===== src/rtl/seg7_pkg.sv =====
//==============================================================================
// Module   : seg7_pkg
// Brief    : Shared seven-segment pattern constants and digit decoder.
// Revision : 1.0 - initial release
//==============================================================================
`default_nettype none

package seg7_pkg;

    // Bit order is {A,B,C,D,E,F,G}, active-high.
    localparam logic [6:0] SEG_0     = 7'b1111110;
    localparam logic [6:0] SEG_1     = 7'b0110000;
    localparam logic [6:0] SEG_2     = 7'b1101101;
    localparam logic [6:0] SEG_3     = 7'b1111001;
    localparam logic [6:0] SEG_4     = 7'b0110011;
    localparam logic [6:0] SEG_5     = 7'b1011011;
    localparam logic [6:0] SEG_6     = 7'b1011111;
    localparam logic [6:0] SEG_7     = 7'b1110000;
    localparam logic [6:0] SEG_8     = 7'b1111111;
    localparam logic [6:0] SEG_9     = 7'b1111011;
    localparam logic [6:0] SEG_BLANK = 7'b0000000;

    localparam logic [3:0] DIGIT_MAX = 4'd9;

    function automatic logic [6:0] segOf(input logic [3:0] digit);
        logic [6:0] seg;
        case (digit)
            4'd0:    seg = SEG_0;
            4'd1:    seg = SEG_1;
            4'd2:    seg = SEG_2;
            4'd3:    seg = SEG_3;
            4'd4:    seg = SEG_4;
            4'd5:    seg = SEG_5;
            4'd6:    seg = SEG_6;
            4'd7:    seg = SEG_7;
            4'd8:    seg = SEG_8;
            4'd9:    seg = SEG_9;
            default: seg = SEG_BLANK;
        endcase
        return seg;
    endfunction

endpackage

`default_nettype wire


===== src/rtl/seg7_prescaler.sv =====
//==============================================================================
// Module   : seg7_prescaler
// Brief    : Divide-by-DIV enable prescaler producing a single-cycle TICK.
// Revision : 1.0 - initial release
//==============================================================================
`default_nettype none

module seg7_prescaler #(
    parameter int DIV   = 1000,
    parameter int DIV_W = 16
) (
    input  logic CLK,
    input  logic RST,
    input  logic EN,
    input  logic CLR,
    output logic TICK
);

    localparam logic [DIV_W-1:0] c_last = DIV_W'(DIV - 1);

    logic [DIV_W-1:0] r_pc;

    assign TICK = EN && (r_pc == c_last);

    always_ff @(posedge CLK or negedge RST) begin
        if (!RST) begin
            r_pc <= '0;
        end else if (CLR) begin
            r_pc <= '0;
        end else if (EN) begin
            r_pc <= TICK ? '0 : r_pc + 1'b1;
        end
    end

endmodule

`default_nettype wire


===== src/rtl/seg7_digit_counter.sv =====
//==============================================================================
// Module   : seg7_digit_counter
// Brief    : Prescaled up/down decimal digit with registered segments, DP and
//            carry. Optional SEG7_PAUSE_BLINK_EN blinks the display while paused.
// Revision : 1.0 - initial release
//==============================================================================
`default_nettype none

module seg7_digit_counter
    import seg7_pkg::*;
#(
    parameter int DIV   = 1000,
    parameter int DIV_W = 16
) (
    input  logic       CLK,
    input  logic       RST,
    input  logic       EN,
    input  logic       UP,
    input  logic       LOAD,
    input  logic [3:0] LOAD_VAL,
    output logic [3:0] DIGIT,
    output logic       A,
    output logic       B,
    output logic       C,
    output logic       D,
    output logic       E,
    output logic       F,
    output logic       G,
    output logic       DP,
    output logic       CARRY
);

    logic       w_preEn;
    logic       w_tick;
    logic       w_step;
    logic       w_wrap;
    logic [3:0] w_nextDigit;
    logic [6:0] w_segOut;
    logic       w_dpOut;

    logic [3:0] r_digit;
    logic [6:0] r_seg;
    logic       r_dp;
    logic       r_carry;

`ifdef SEG7_PAUSE_BLINK_EN
    assign w_preEn = 1'b1;
`else
    assign w_preEn = EN;
`endif

    seg7_prescaler #(
        .DIV   (DIV),
        .DIV_W (DIV_W)
    ) u_prescaler (
        .CLK  (CLK),
        .RST  (RST),
        .EN   (w_preEn),
        .CLR  (LOAD),
        .TICK (w_tick)
    );

    // LOAD wins over a coincident tick, so the tick is dropped entirely.
    assign w_step = w_tick && EN && !LOAD;
    assign w_wrap = w_step && (UP ? (r_digit == DIGIT_MAX) : (r_digit == 4'd0));

    always_comb begin
        w_nextDigit = r_digit;
        if (LOAD) begin
            w_nextDigit = (LOAD_VAL > DIGIT_MAX) ? DIGIT_MAX : LOAD_VAL;
        end else if (w_step) begin
            if (UP) begin
                w_nextDigit = w_wrap ? 4'd0 : r_digit + 4'd1;
            end else begin
                w_nextDigit = w_wrap ? DIGIT_MAX : r_digit - 4'd1;
            end
        end
    end

    // Segments decode the next digit so they land on the same edge as DIGIT.
    always_ff @(posedge CLK or negedge RST) begin
        if (!RST) begin
            r_digit <= 4'd0;
            r_seg   <= SEG_0;
            r_dp    <= 1'b0;
            r_carry <= 1'b0;
        end else begin
            r_digit <= w_nextDigit;
            r_seg   <= segOf(w_nextDigit);
            r_carry <= w_wrap;
            if (w_wrap) begin
                r_dp <= ~r_dp;
            end
        end
    end

`ifdef SEG7_PAUSE_BLINK_EN
    logic r_blink;

    always_ff @(posedge CLK or negedge RST) begin
        if (!RST) begin
            r_blink <= 1'b0;
        end else if (EN) begin
            r_blink <= 1'b0;
        end else if (w_tick) begin
            r_blink <= ~r_blink;
        end
    end

    assign w_segOut = r_blink ? SEG_BLANK : r_seg;
    assign w_dpOut  = r_dp & ~r_blink;
`else
    assign w_segOut = r_seg;
    assign w_dpOut  = r_dp;
`endif

    assign {A, B, C, D, E, F, G} = w_segOut;
    assign DIGIT = r_digit;
    assign DP    = w_dpOut;
    assign CARRY = r_carry;

endmodule

`default_nettype wire


===== config.mk =====
export PLATFORM = asap7
export DESIGN_NAME = seg7_digit_counter
export DESIGN_NICKNAME = d
export VERILOG_FILES = /design/src/rtl/seg7_pkg.sv /design/src/rtl/seg7_prescaler.sv /design/src/rtl/seg7_digit_counter.sv
export SDC_FILE = /design/constraint.sdc
export NUM_CORES = 1
export LEC_CHECK = 0
export BUFFER_PORTS_ARGS = -buffer_cell BUFx4_ASAP7_75t_R
export CAP_MARGIN = 10
export CORE_MARGIN = 0.5
export CORE_UTILIZATION = 45
export CORNER = BC
export DETAILED_ROUTE_END_ITERATION = 6
export PLACE_DENSITY_LB_ADDON = 0.3
export REMOVE_ABC_BUFFERS = 1
export SYNTH_ARGS = -nofsm -noshare
export SYNTH_HDL_FRONTEND = slang
export SYNTH_SLANG_ARGS = --single-unit
export TNS_END_PERCENT = 50

===== constraint.sdc =====
# times in ps, capacitances in fF
create_clock -name CLK -period 265 [get_ports CLK]
set_clock_uncertainty 20 [all_clocks]
set_input_delay 26.5 -clock CLK [delete_from_list [all_inputs] [get_ports CLK]]
set_output_delay 26.5 -clock CLK [all_outputs]
set_load 2 [all_outputs]

# Yosys cells after proc, flatten, opt, wreduce, memory -nomap -nowiden
# Memories as Yosys holds them, arrays and structs flattened. A register that Yosys moved wholly into a read port is not among the register bits.
# Cells that the tools add are included.
[word_totals]
regBits = 22
rom_bits = 112
in_bits = 9
out_inout_bits = 13
wordCells = 30
memories = 1
[mem_list]
columns = ["memory", "words", "width", "read_ports", "rd_clocked_by_memory_dff", "wr", "line_no", "text"]
rows = [
  ["(no name shown)", 16, 7, 1, 1, 0, "seg7_pkg.sv:27", "case (digit)"],
]
[classes]
add_sub_neg = 3
order_cmp = 1
eq_ne = 2
mux = 10
bitwise_logic = 1
n_reduce_logical = 8
[op_table]
columns = ["cell", "n"]
rows = [
  ["two-way mux 16 bit", 3],
  ["two-way mux 4 bit", 6],
  ["adder 16 x 1 -> 16 bit (second input constant)", 1],
  ["equality test 16 x 10 -> 1 bit (second input constant)", 1],
  ["adder 4 x 1 -> 4 bit (second input constant)", 1],
  ["equality test 4 bit (second input constant)", 1],
  ["greater-than comparator 4 bit (second input constant)", 1],
  ["logical AND 1 bit", 4],
  ["logical NOT 4 bit", 1],
  ["subtractor 4 x 1 -> 4 bit (second input constant)", 1],
  ["logical NOT 1 bit", 2],
  ["nonzero test 2 bit", 1],
  ["two-way mux 1 bit", 1],
  ["inverter 1 bit", 1],
]

# Longest topological paths before layout
# Gate-level depths: netlist (run 1).
[logic_depth]
depth_word = 9
mapped_depth = 9

# Cells and area by module
# From an unflattened synthesis (run 1), not the netlist that was laid out.
[unflattened]
cells_unflattened = 195
area_unflattened_um2 = 27.512
[modules_own_cells]
columns = ["module", "n_inst", "cells_per_inst", "area_each_um2", "seq_area_each_um2"]
rows = [
  ["seg7_prescaler", 1, 101, 14.434, 6.065],
  ["seg7_digit_counter", 1, 94, 13.078, 4.928],
]

# Worst setup path before layout (run 1)
# No wires, ideal clock.
[synth_path]
path_type = "register to register"
startpoint = "register u_prescaler.r_pc[0]"
endpoint = "register u_prescaler.r_pc[15]"
t_arrival_ps = 242.2
setup_slack_ps = -11.8
stages_incl_launch_ff = 8
n_path_buf = 0
cell_sequence = "DFFASRHQNx1 OR4x2 OR4x1 OR4x1 OR2x2 OR3x1 XOR2x2 AND2x2"
[synth_via]
elab_chain_len = 5
elab_cells_between_ends = 6
cone_classes = "add/sub (1); eq/ne (1); mux (3); reduce/logical (1)"
[synth_lines]
columns = ["item", "line_no", "text"]
rows = [
  ["start, declared", "seg7_prescaler.sv:21", "logic [DIV_W-1:0] r_pc;"],
  ["start signal, assigned", "seg7_prescaler.sv:31", "r_pc <= TICK ? '0 : r_pc + 1'b1;"],
  ["branches (longest 2 deep; another with adder 16 x 1 -> 16 bit)", "n/a", ""],
  ["two-way mux 16 bit *", "seg7_prescaler.sv:31", ""],
  ["two-way mux 16 bit *", "seg7_prescaler.sv:30", "end else if (EN) begin"],
  ["two-way mux 16 bit *", "seg7_prescaler.sv:28", "end else if (CLR) begin"],
]
# Every way passes the cells marked *. The select of a mux whose other input is x is not followed.
# A chain may end at the register's enable or synchronous reset.

# Final worst setup path (run 1)
[layout_path]
startpoint = "register u_prescaler.r_pc[1]"
endpoint = "register r_seg[3]"
[layout_via]
elab_chain_len = 9
elab_cells_between_ends = 10
cone_classes = "eq/ne (1); mux (5); reduce/logical (4)"
[layout_lines]
columns = ["item", "line_no", "text"]
rows = [
  ["equality test 16 x 10 -> 1 bit *", "seg7_prescaler.sv:23", "assign TICK = EN && (r_pc == c_last);"],
  ["logical AND 1 bit *", "seg7_prescaler.sv:23", ""],
  ["logical AND 1 bit * (2 in series)", "seg7_digit_counter.sv:64", "assign w_step = w_tick && EN && !LOAD;"],
  ["logical AND 1 bit", "seg7_digit_counter.sv:65", "assign w_wrap = w_step && (UP ? (r_digit == DIGIT_MAX) : (r_digit == 4'd0));"],
  ["two-way mux 4 bit, on equally long branches", "seg7_digit_counter.sv:75, seg7_digit_counter.sv:73", ""],
  ["two-way mux 4 bit", "seg7_digit_counter.sv:72", "if (UP) begin"],
  ["two-way mux 4 bit *", "seg7_digit_counter.sv:71", "end else if (w_step) begin"],
  ["two-way mux 4 bit *", "seg7_digit_counter.sv:69", "if (LOAD) begin"],
  ["end, declared", "seg7_digit_counter.sv:42", "logic [6:0] r_seg;"],
]
# Mark *: on every way between the ends. The rest lies on a longest branch, timed or not.

==> summary.md, run 1 <==
| Metric | Value |
|---|---|
| Outcome | `completed` |
| Port Buffer Count | `21` |
| Pwr dens | `11900 nW/µm²` |
| Core Area | `57.6 µm²` |
| Fmax | `3820 MHz` |
| Ys Warns | `1` |
| Die Area | `74.9 µm²` |
| Via density | `5.96` |
| Post-Syn Area | `26.4 µm²` |
| Vias in the first global route | `1737` |
| Post-DRT Antenna Nets | `0` |
| Worst Tran Pin Value | `101 ps` |
| Largest net degree at the start of global routing | `30` |
| Highest net fanout along the worst path | `5` |
| Slew headroom | `68.4%` |
| Final Routed Wirelength | `462 µm` |
| Detailed-route wire length per cell | `1.43 µm` |
| Tcrit/Tclk final | `98.8%` |
| Total number of vias | `1920` |
| RSZ-0062 raised after global routing | `true` |
| Hpwl dp | `351 µm` |
| Clock latency on the worst-skew pair | `38 ps` |
| Ports | `22` |
| Fillers | `335` |
| Initial DRC Count | `15` |
| Ant diodes | `0` |
| Crit start category | `flop` |
| Avg Inst Size Synth | `0.141 µm²` |
| Yosys cell types | `38` |
| Yosys reg bits | `29` |
| Cell Rows | `28` |
| Minimum clock period | `262 ps` |
| Ys flop type | `DFFASRHQNx1` |
| Final Hold Fails | `0` |
| Placement Cell Area | `33.1 µm²` |
| Synth area leaders | `DFFASRHQNx1 42%, AND3x1 5.0%, NAND2x1 4.6%` |
| TNS Setup | `0 ps` |
| Die H | `8.66 µm` |
| Post-synth top area share | `41.7%` |
| Max-Cap Viols | `0` |
| Area Overhead vs Synth | `30.2%` |
| Critical path endpoint category | `flop` |
| Worst path required time | `269 ps` |
| DRC viols | `0` |
| Kind of critical path | `flop to flop` |
| Die X | `8.66 µm` |
| Highest-count cells in the layout ignoring fill and taps | `29 x DFFASRHQNx1, 29 x TIEHIx1, 27 x BUFx3, 21 x BUFx4, 19 x INVx1` |
| Bufs on Longest Clock Path | `2` |
| Final Wtd Congestion | `0.526` |
| Share of layout cells above drive strength 1 | `42.5%` |
| Setup WS pre-CTS | `4.72 ps` |
| CTS tree | `built` |
| Final WS setup | `3.09 ps` |
| Synth area leader | `DFFASRHQNx1` |
| Final Max Slew Viols | `0` |
| Post-layout util | `59.7%` |
| Mapped Cells | `187` |
| Sequential share of the synthesized area | `41.7%` |
| Worst vdd ir | `0.00261 V` |
| Nets | `274` |
| Final setup viols | `0` |
| DR pass1 iterations | `2` |
| Worst EP arrival | `266 ps` |
| Global-route wire length before repair | `777 µm` |
| Hold WC Path Type | `primary input to flop` |
| Clk root buf | `BUFx2` |
| Clk slew on worst S/H paths | `24 ps` |
| # H-tree levels | `2` |
| Static Leakage | `19.6 nW` |
| Share of flip-flops with an asynchronous set or reset | `100%` |
| Gr usage total | `8.13%` |
| GRT overflow | `0` |
| TritonCTS Buffers | `5` |
| Fin area | `34.4 µm²` |
| Initial Util | `45.8%` |
| CTS sink count | `29` |
| Final Power | `410 µW` |
power breakdown:
part	internal (mW)	switching, mW	leakage [nW]
Combinational	0.0734	0.0618	15.7
Clock	0.0784	0.0621	0.739
Sequential	0.127	0.00768	3.12
final timing paths:
path	startpoint	end	slack [ps]	cells past startpoint
worst min register to register	u_prescaler.r_pc[12]	u_prescaler.r_pc[12]	31	2
min in group asynchronous	RST	u_prescaler.r_pc[10]	11	3
worst min-delay path	LOAD_VAL[1]	DIGIT[1]	4	4
worst max-delay path	u_prescaler.r_pc[1]	r_seg[3]	3	7
max in group asynchronous	RST	r_seg[5]	165	3
worst max register to register	u_prescaler.r_pc[1]	r_seg[3]	3	7
sequential cells by signal, summed over array words and instances (netlist names):
| name | cells |
|---|---|
| CARRY | 1 |
| DIGIT | 4 |
| DP | 1 |
| r_seg | 7 |
| u_prescaler.r_pc | 16 |
routing by layer:
layer	up-vias	global-route usage, %	share of wire (%)	wire, µm
M7	-	0	0	0
M1	753	-	-	-
M2	1063	19.7	41	189
M5	0	2.51	2.4	11
M3	87	15.2	48	224
M6	0	0	0	0
M4	17	2.46	7.6	35
cell usage after synthesis, types with 2 or more instances:
cell / n
DFFASRHQNx1: 29
INVx1: 19
AND3x1: 15
NAND2x1: 14
OR3x1: 14
AND2x2: 12
XOR2x2: 7
BUFx2: 6
OAI21x1: 6
OR2x2: 6
OR4x1: 6
XNOR2x2: 6
NOR2x1: 5
OA21x2: 5
AND4x1: 4
AO21x1: 3
INVx2: 3
AND5x1: 2
AOI21x1: 2
BUFx3: 2
NAND3x1: 2
OA211x2: 2
OR3x2: 2
critical path, stage by stage (launching register included):
cell and delay [ps]:
DFFASRHQNx1 49, OR3x1 25, OR4x1 31, OR3x1 29, OR3x2 29, NAND3x2 19, OR2x2 21, AND4x2 24
area by class of cell:
class,count,area (µm²),area share [%]
Clock buffer,7,0.831,2.42
Inverter,23,1.09,3.18
Tap cell,56,1.63,4.75
Tie cell,29,1.27,3.69
Timing Repair Buffer,51,4.80,14.0
Clock inverter,1,0.0875,0.255
Multi-Input combinational cell,126,13.7,39.8
Sequential cell,29,11.0,32.0
logic make-up (layout without fill, tap and decap cells):
kind of cell           after synthesis  count (layout)  share of synthesized area [%]
other                                1              29                          0.166
AO/OA/AOI/OAI                       24              24                           11.2
flip-flops                          29              29                           41.7
buffers and inverters               31              82                           6.46
XOR/XNOR                            13              13                           7.90
AND/OR/NAND/NOR                     89              89                           32.6
timing repair:
item | 4_1_cts | 5_1_grt
setup endpoints to repair | 0 | 1
hold endpoints to repair | 29 | 0
setup buffers | 0 | 2
hold buffers | 2 | 0
gates resized for setup | 0 | 1
per-stage QoR:
stage	hold WS, ps	cells
final	4.49	322
after global routing	4.15	322
after CTS	3.67	320
after detailed placement	18.5	310
after global placement	18.1	310
after floorplan	-19.3	207
No activity file was read; power rests on OpenSTA's default activity.
==> run 2, diff against run 1 <==
REMOVE_ABC_BUFFERS = not set   (was 1)
==> summary.md, run 2 (synthesized netlist as in run 1, its figures left out) <==
| Metric | Value |
|---|---|
| Nets | `273` |
| Clk root buf | `BUFx2` |
| DRC viols | `0` |
| Die Area | `74.9 µm²` |
| CTS tree | `built` |
| Bufs on Longest Clock Path | `2` |
| Final setup viols | `6` |
| WP depth | `7` |
| Worst path required time | `268 ps` |
| Port Buffer Count | `21` |
| Highest net fanout along the worst path | `6` |
| Post-DRT Antenna Nets | `0` |
| R2r endpoint | `r_seg[3]` |
| Tcrit/Tclk final | `103%` |
| Ant diodes | `0` |
| Crit path buf inv count | `0` |
| Worst Tran Pin Value | `98.8 ps` |
| Worst Setup SP | `u_prescaler.r_pc[0]` |
| Global-route wire length before repair | `783 µm` |
| Setup WS pre-CTS | `-7.52 ps` |
| Ports | `22` |
| Largest net degree at the start of global routing | `30` |
| GRT overflow | `0` |
| Crit path cell chain | `OR3x1 > OR4x1 > OR3x1 > OR3x2 > NAND3x2 > OR2x2 > AND4x2` |
| Final Routed Wirelength | `448 µm` |
| Crit-path leading delay family | `simple AND/OR/NAND/NOR gates` |
| Worst R2R Path Depth | `7` |
| Crit start category | `flop` |
| Worst vdd ir | `0.00369 V` |
| Area Overhead vs Synth | `29.8%` |
| Highest-count cells in the layout ignoring fill and taps | `29 x DFFASRHQNx1, 29 x TIEHIx1, 27 x BUFx3, 21 x BUFx4, 19 x INVx1` |
| Initial Util | `45.8%` |
| Initial DRC Count | `60` |
| Final Power | `406 µW` |
| Via density | `5.89` |
| Total number of vias | `1891` |
| Clock latency on the worst-skew pair | `37 ps` |
| Final WS setup | `-8.03 ps` |
| CTS sink count | `29` |
| Pwr dens | `11800 nW/µm²` |
| Final Hold Fails | `0` |
| Static Leakage | `19.5 nW` |
| Crit-path most repeated cell | `OR3x1` |
| Worst setup path endpoint | `r_seg[3]` |
| Vias in the first global route | `1781` |
| RSZ-0062 raised after global routing | `true` |
| Gr usage total | `7.92%` |
| Slew headroom | `69.1%` |
| Hold WC Path Type | `primary input to flop` |
| DR pass1 iterations | `3` |
| Final Wtd Congestion | `0.551` |
| CP max stage cell | `DFFASRHQNx1` |
| R2r startpoint | `u_prescaler.r_pc[0]` |
| Minimum clock period | `273 ps` |
| Die X | `8.66 µm` |
| Critical path endpoint category | `flop` |
| Flop2flop setup slack | `-8 ps` |
| Peak per-stage delay on the critical path | `57 ps` |
| Final Max Slew Viols | `0` |
| Detailed-route wire length per cell | `1.40 µm` |
| Max reg flops | `16` |
| Worst EP arrival | `276 ps` |
| Outcome | `finished with violations` |
| Cell Rows | `28` |
| Failing checks | `negative setup slack` |
| Die H | `8.66 µm` |
| Kind of critical path | `flop to flop` |
| Share of layout cells above drive strength 1 | `42.3%` |
| Most flop-heavy register | `u_prescaler.r_pc` |
| Clk slew on worst S/H paths | `19 ps` |
| # H-tree levels | `2` |
| Hpwl dp | `347 µm` |
| Max-Cap Viols | `0` |
| Core Area | `57.6 µm²` |
| Fmax | `3660 MHz` |
| TritonCTS Buffers | `5` |
[run 2: cell types whose count changed in the layout (fill, tap and decap cells not counted), sizes merged]
cell  previous run  this run
INV             24        23
[run 2: area by class of cell]
class	instances	area, µm²
tie cells	29	1.27
inverters	23	1.09
flip-flops and latches	29	11.0
clock buffers	8	0.904
fillers	333	23.3
multi-input cells	126	13.7
well taps	56	1.63
repair buffers	50	4.65
[run 2: layer usage]
layer | track usage, % | routed length, µm | vias up | share of wire (%)
M7 | 0 | 0 | - | 0
M6 | 0 | 0 | 0 | 0
M5 | 2.22 | 9 | 0 | 2.0
M4 | 2.02 | 27 | 14 | 6.0
M3 | 15.6 | 223 | 92 | 50
M2 | 18.8 | 188 | 1034 | 42
M1 | - | - | 751 | -
[run 2: worst min path at each step]
stage / startpoint / end / slack (ps) / cells past startpoint
after CTS: LOAD_VAL[2] / DIGIT[2] / 4 / 4
after detailed placement: RST / r_seg[0] / 19 / 1
after global placement: RST / r_seg[0] / 18 / 1
after floorplan: RST / r_seg[1] / -19 / 0
after global routing: LOAD_VAL[2] / DIGIT[2] / 4 / 4
final: LOAD_VAL[2] / DIGIT[2] / 4 / 4
[run 2: report_power, final]
part | internal, mW | switching (mW) | leakage (nW) | total, mW
Combinational | 0.0722 | 0.0614 | 15.6 | 0.134
Sequential | 0.127 | 0.00808 | 3.12 | 0.135
Clock | 0.0807 | 0.0565 | 0.718 | 0.137
[run 2: repair_timing]
| action | in CTS | in global routing |
|---|---|---|
| setup buffers | 3 | 1 |
| endpoints found under the setup margin | 5 | 7 |
| pin swaps | 5 | 8 |
| resized for setup | 0 | 2 |
| hold buffers | 2 | 0 |
| hold endpoints to repair | 29 | 0 |
[run 2: per-stage QoR]
step                      hold WS, ps  instances  TNS (ps)  util (%)  cell area, µm²
after global placement           18.1        307     -6.99      57.0            32.8
after global routing             3.99        321     -54.2      59.5            34.3
final                            4.13        321     -27.8      59.5            34.3
after CTS                        3.79        320     -24.7      59.2            34.1
after detailed placement         18.6        307     -12.2      57.0            32.8
after floorplan                 -19.3        215     -17.7         -            27.6
[run 2: worst register-to-register path, stage by stage (launching register included)]
cell	delay, ps
DFFASRHQNx1	57
OR3x1	28
OR4x1	31
OR3x1	30
OR3x2	30
NAND3x2	17
OR2x2	23
AND4x2	25
==> run 3, diff against run 2 <==
CELL_PAD_IN_SITES_DETAIL_PLACEMENT = 0   (was not set)
CELL_PAD_IN_SITES_GLOBAL_PLACEMENT = 1   (was not set)
CORE_UTILIZATION = 44   (was 45)
CTS_BUF_LIST = BUFx4_ASAP7_75t_R BUFx8_ASAP7_75t_R   (was not set)
==> summary.md, run 3 (synthesized netlist as in run 1, its figures left out) <==
| Metric | Value |
|---|---|
| Port Buffer Count | `21` |
| Ant diodes | `0` |
| CTS tree | `built` |
| Initial DRC Count | `9` |
| Switch share | `32.8%` |
| Detailed-route wire length per cell | `1.39 µm` |
| Slew headroom | `66.6%` |
| Hold WC Path Type | `primary input to flop` |
| Combinational share of power | `35.0%` |
| Ports | `22` |
| Final Max Slew Viols | `0` |
| Core Area | `58.0 µm²` |
| Crit path cell chain | `BUFx3 > OR4x2 > OR4x1 > OR4x1 > OR2x2 > OR3x1 > XOR2x2 > AND2x2` |
| M4 global-route usage | `2.31%` |
| Final Hold Fails | `0` |
| Share of layout cells above drive strength 1 | `43.1%` |
| Max reg flops | `16` |
| Crit start category | `flop` |
| Kind of critical path | `flop to flop` |
| Cell Rows | `28` |
| Final WS setup | `-1.61 ps` |
| Total number of vias | `1877` |
| # H-tree levels | `2` |
| Die Area | `76.5 µm²` |
| Final Wtd Congestion | `0.522` |
| Gr usage total | `7.99%` |
| Worst vdd ir | `0.00275 V` |
| Top Usage Layer GRT | `M2` |
| Worst path required time | `272 ps` |
| M3 usage | `15.3%` |
| Routing usage on M2 | `19.4%` |
| Vias in the first global route | `1767` |
| Fmax | `3750 MHz` |
| Initial Util | `45.5%` |
| Crit-path most repeated cell | `OR4x1` |
| Area Overhead vs Synth | `30.3%` |
| Worst Setup SP | `u_prescaler.r_pc[2]` |
| Via density | `5.78` |
| R2r startpoint | `u_prescaler.r_pc[2]` |
| Seq pwr share | `35.4%` |
| Worst Tran Pin Value | `107 ps` |
| Clock latency on the worst-skew pair | `40 ps` |
| Critical path endpoint category | `flop` |
| DR pass1 iterations | `3` |
| Pwr dens | `11200 nW/µm²` |
| Worst setup path endpoint | `u_prescaler.r_pc[15]` |
| Highest net fanout along the worst path | `3` |
| TritonCTS Buffers | `5` |
| Final Power | `384 µW` |
| GRT overflow | `0` |
| Die H | `8.74 µm` |
| Worst R2R Path Depth | `8` |
| Clk root buf | `BUFx4` |
| Most common cell after layout, fill and taps aside | `BUFx3` |
| Clk slew on worst S/H paths | `14 ps` |
| Static Leakage | `19.8 nW` |
| Internal Power | `258 µW` |
| R2r endpoint | `u_prescaler.r_pc[15]` |
| Failing checks | `negative setup slack` |
| CP max stage cell | `DFFASRHQNx1` |
| Flop2flop setup slack | `-2 ps` |
| Tcrit/Tclk final | `101%` |
| Most flop-heavy register | `u_prescaler.r_pc` |
| Bufs on Longest Clock Path | `2` |
| Hold path depth | `4` |
| Global-route wire length before repair | `775 µm` |
| Peak per-stage delay on the critical path | `47 ps` |
| Highest-count cells in the layout ignoring fill and taps | `31 x BUFx3, 29 x DFFASRHQNx1, 29 x TIEHIx1, 27 x BUFx4, 19 x INVx1` |
| Die X | `8.74 µm` |
| RSZ-0062 raised after global routing | `true` |
| Setup WS pre-CTS | `-1.61 ps` |
| Final Routed Wirelength | `452 µm` |
| Sw Pwr | `126 µW` |
| Largest net degree at the start of global routing | `30` |
| CTS sink count | `29` |
| Nets | `277` |
| DRC viols | `0` |
| Worst EP arrival | `273 ps` |
| Hpwl dp | `355 µm` |
| Clock power share | `29.6%` |
| Post-DRT Antenna Nets | `0` |
| Max-Cap Viols | `0` |
| Minimum clock period | `267 ps` |
| Final setup viols | `2` |
| Outcome | `finished with violations` |
## run 3: worst min-delay path by stage
stage | startpoint | endpoint
floorplan | RST | r_seg[1]
finish | EN | u_prescaler.r_pc[0]
global route | EN | u_prescaler.r_pc[0]
detailed placement | RST | DIGIT[2]
global placement | RST | DIGIT[3]
CTS | EN | u_prescaler.r_pc[0]
## run 3: worst max-delay path: cells and delay by family, from the launching register on
kind / cells / cell delay, ps
buffers and inverters: 1 / 18
flip-flops: 1 / 47
XOR/XNOR: 1 / 25
AND/OR/NAND/NOR: 6 / 144
## run 3: what timing repair did
item / in CTS / in global routing
cloned: 0 / 0
gates resized for setup: 0 / 1
hold endpoints to repair: 29 / 0
hold buffers: 2 / 0
setup endpoints to repair: 3 / 3
setup buffers: 2 / 1
pin swaps: 3 / 3
## run 3: layout make-up
type / count / area [µm²]
fillers: 350 / 23.6
tie cells: 29 / 1.27
clock buffers: 6 / 0.612
inverters: 23 / 1.09
repair buffers: 54 / 5.00
flip-flops and latches: 29 / 11.0
multi-input cells: 126 / 13.7
well taps: 56 / 1.63
clock inverters: 2 / 0.117
## run 3: power groups by stage
stage | clock network, mW | logic, mW | registers (mW)
finish | 0.114 | 0.134 | 0.136
global route | 0.121 | 0.140 | 0.136
CTS | 0.116 | 0.135 | 0.136
detailed placement | 0 | 0.134 | 0.139
global placement | 0 | 0.133 | 0.139
floorplan | 0 | 0.0914 | 0.135
## run 3: stage by stage
stage	utilization, %	instance area, µm²	hold WS [ps]	setup TNS, ps	instances
6_report	59.3	34.4	1.90	-1.68	325
5_1_grt	59.3	34.4	2.17	-10.9	325
3_3_place_gp	57.3	33.2	17.4	0	312
4_1_cts	59.1	34.3	1.55	-1.09	324
3_5_place_dp	57.3	33.2	17.2	-1.61	312
2_1_floorplan	-	27.6	-19.3	-17.7	215
## run 3: routing by layer
layer  vias to the layer above  routed length [µm]
M7                           -                   0
M6                           0                   0
M5                           0                   9
M4                          12                  32
M3                          71                 216
M2                        1035                 193
M1                         759                   -
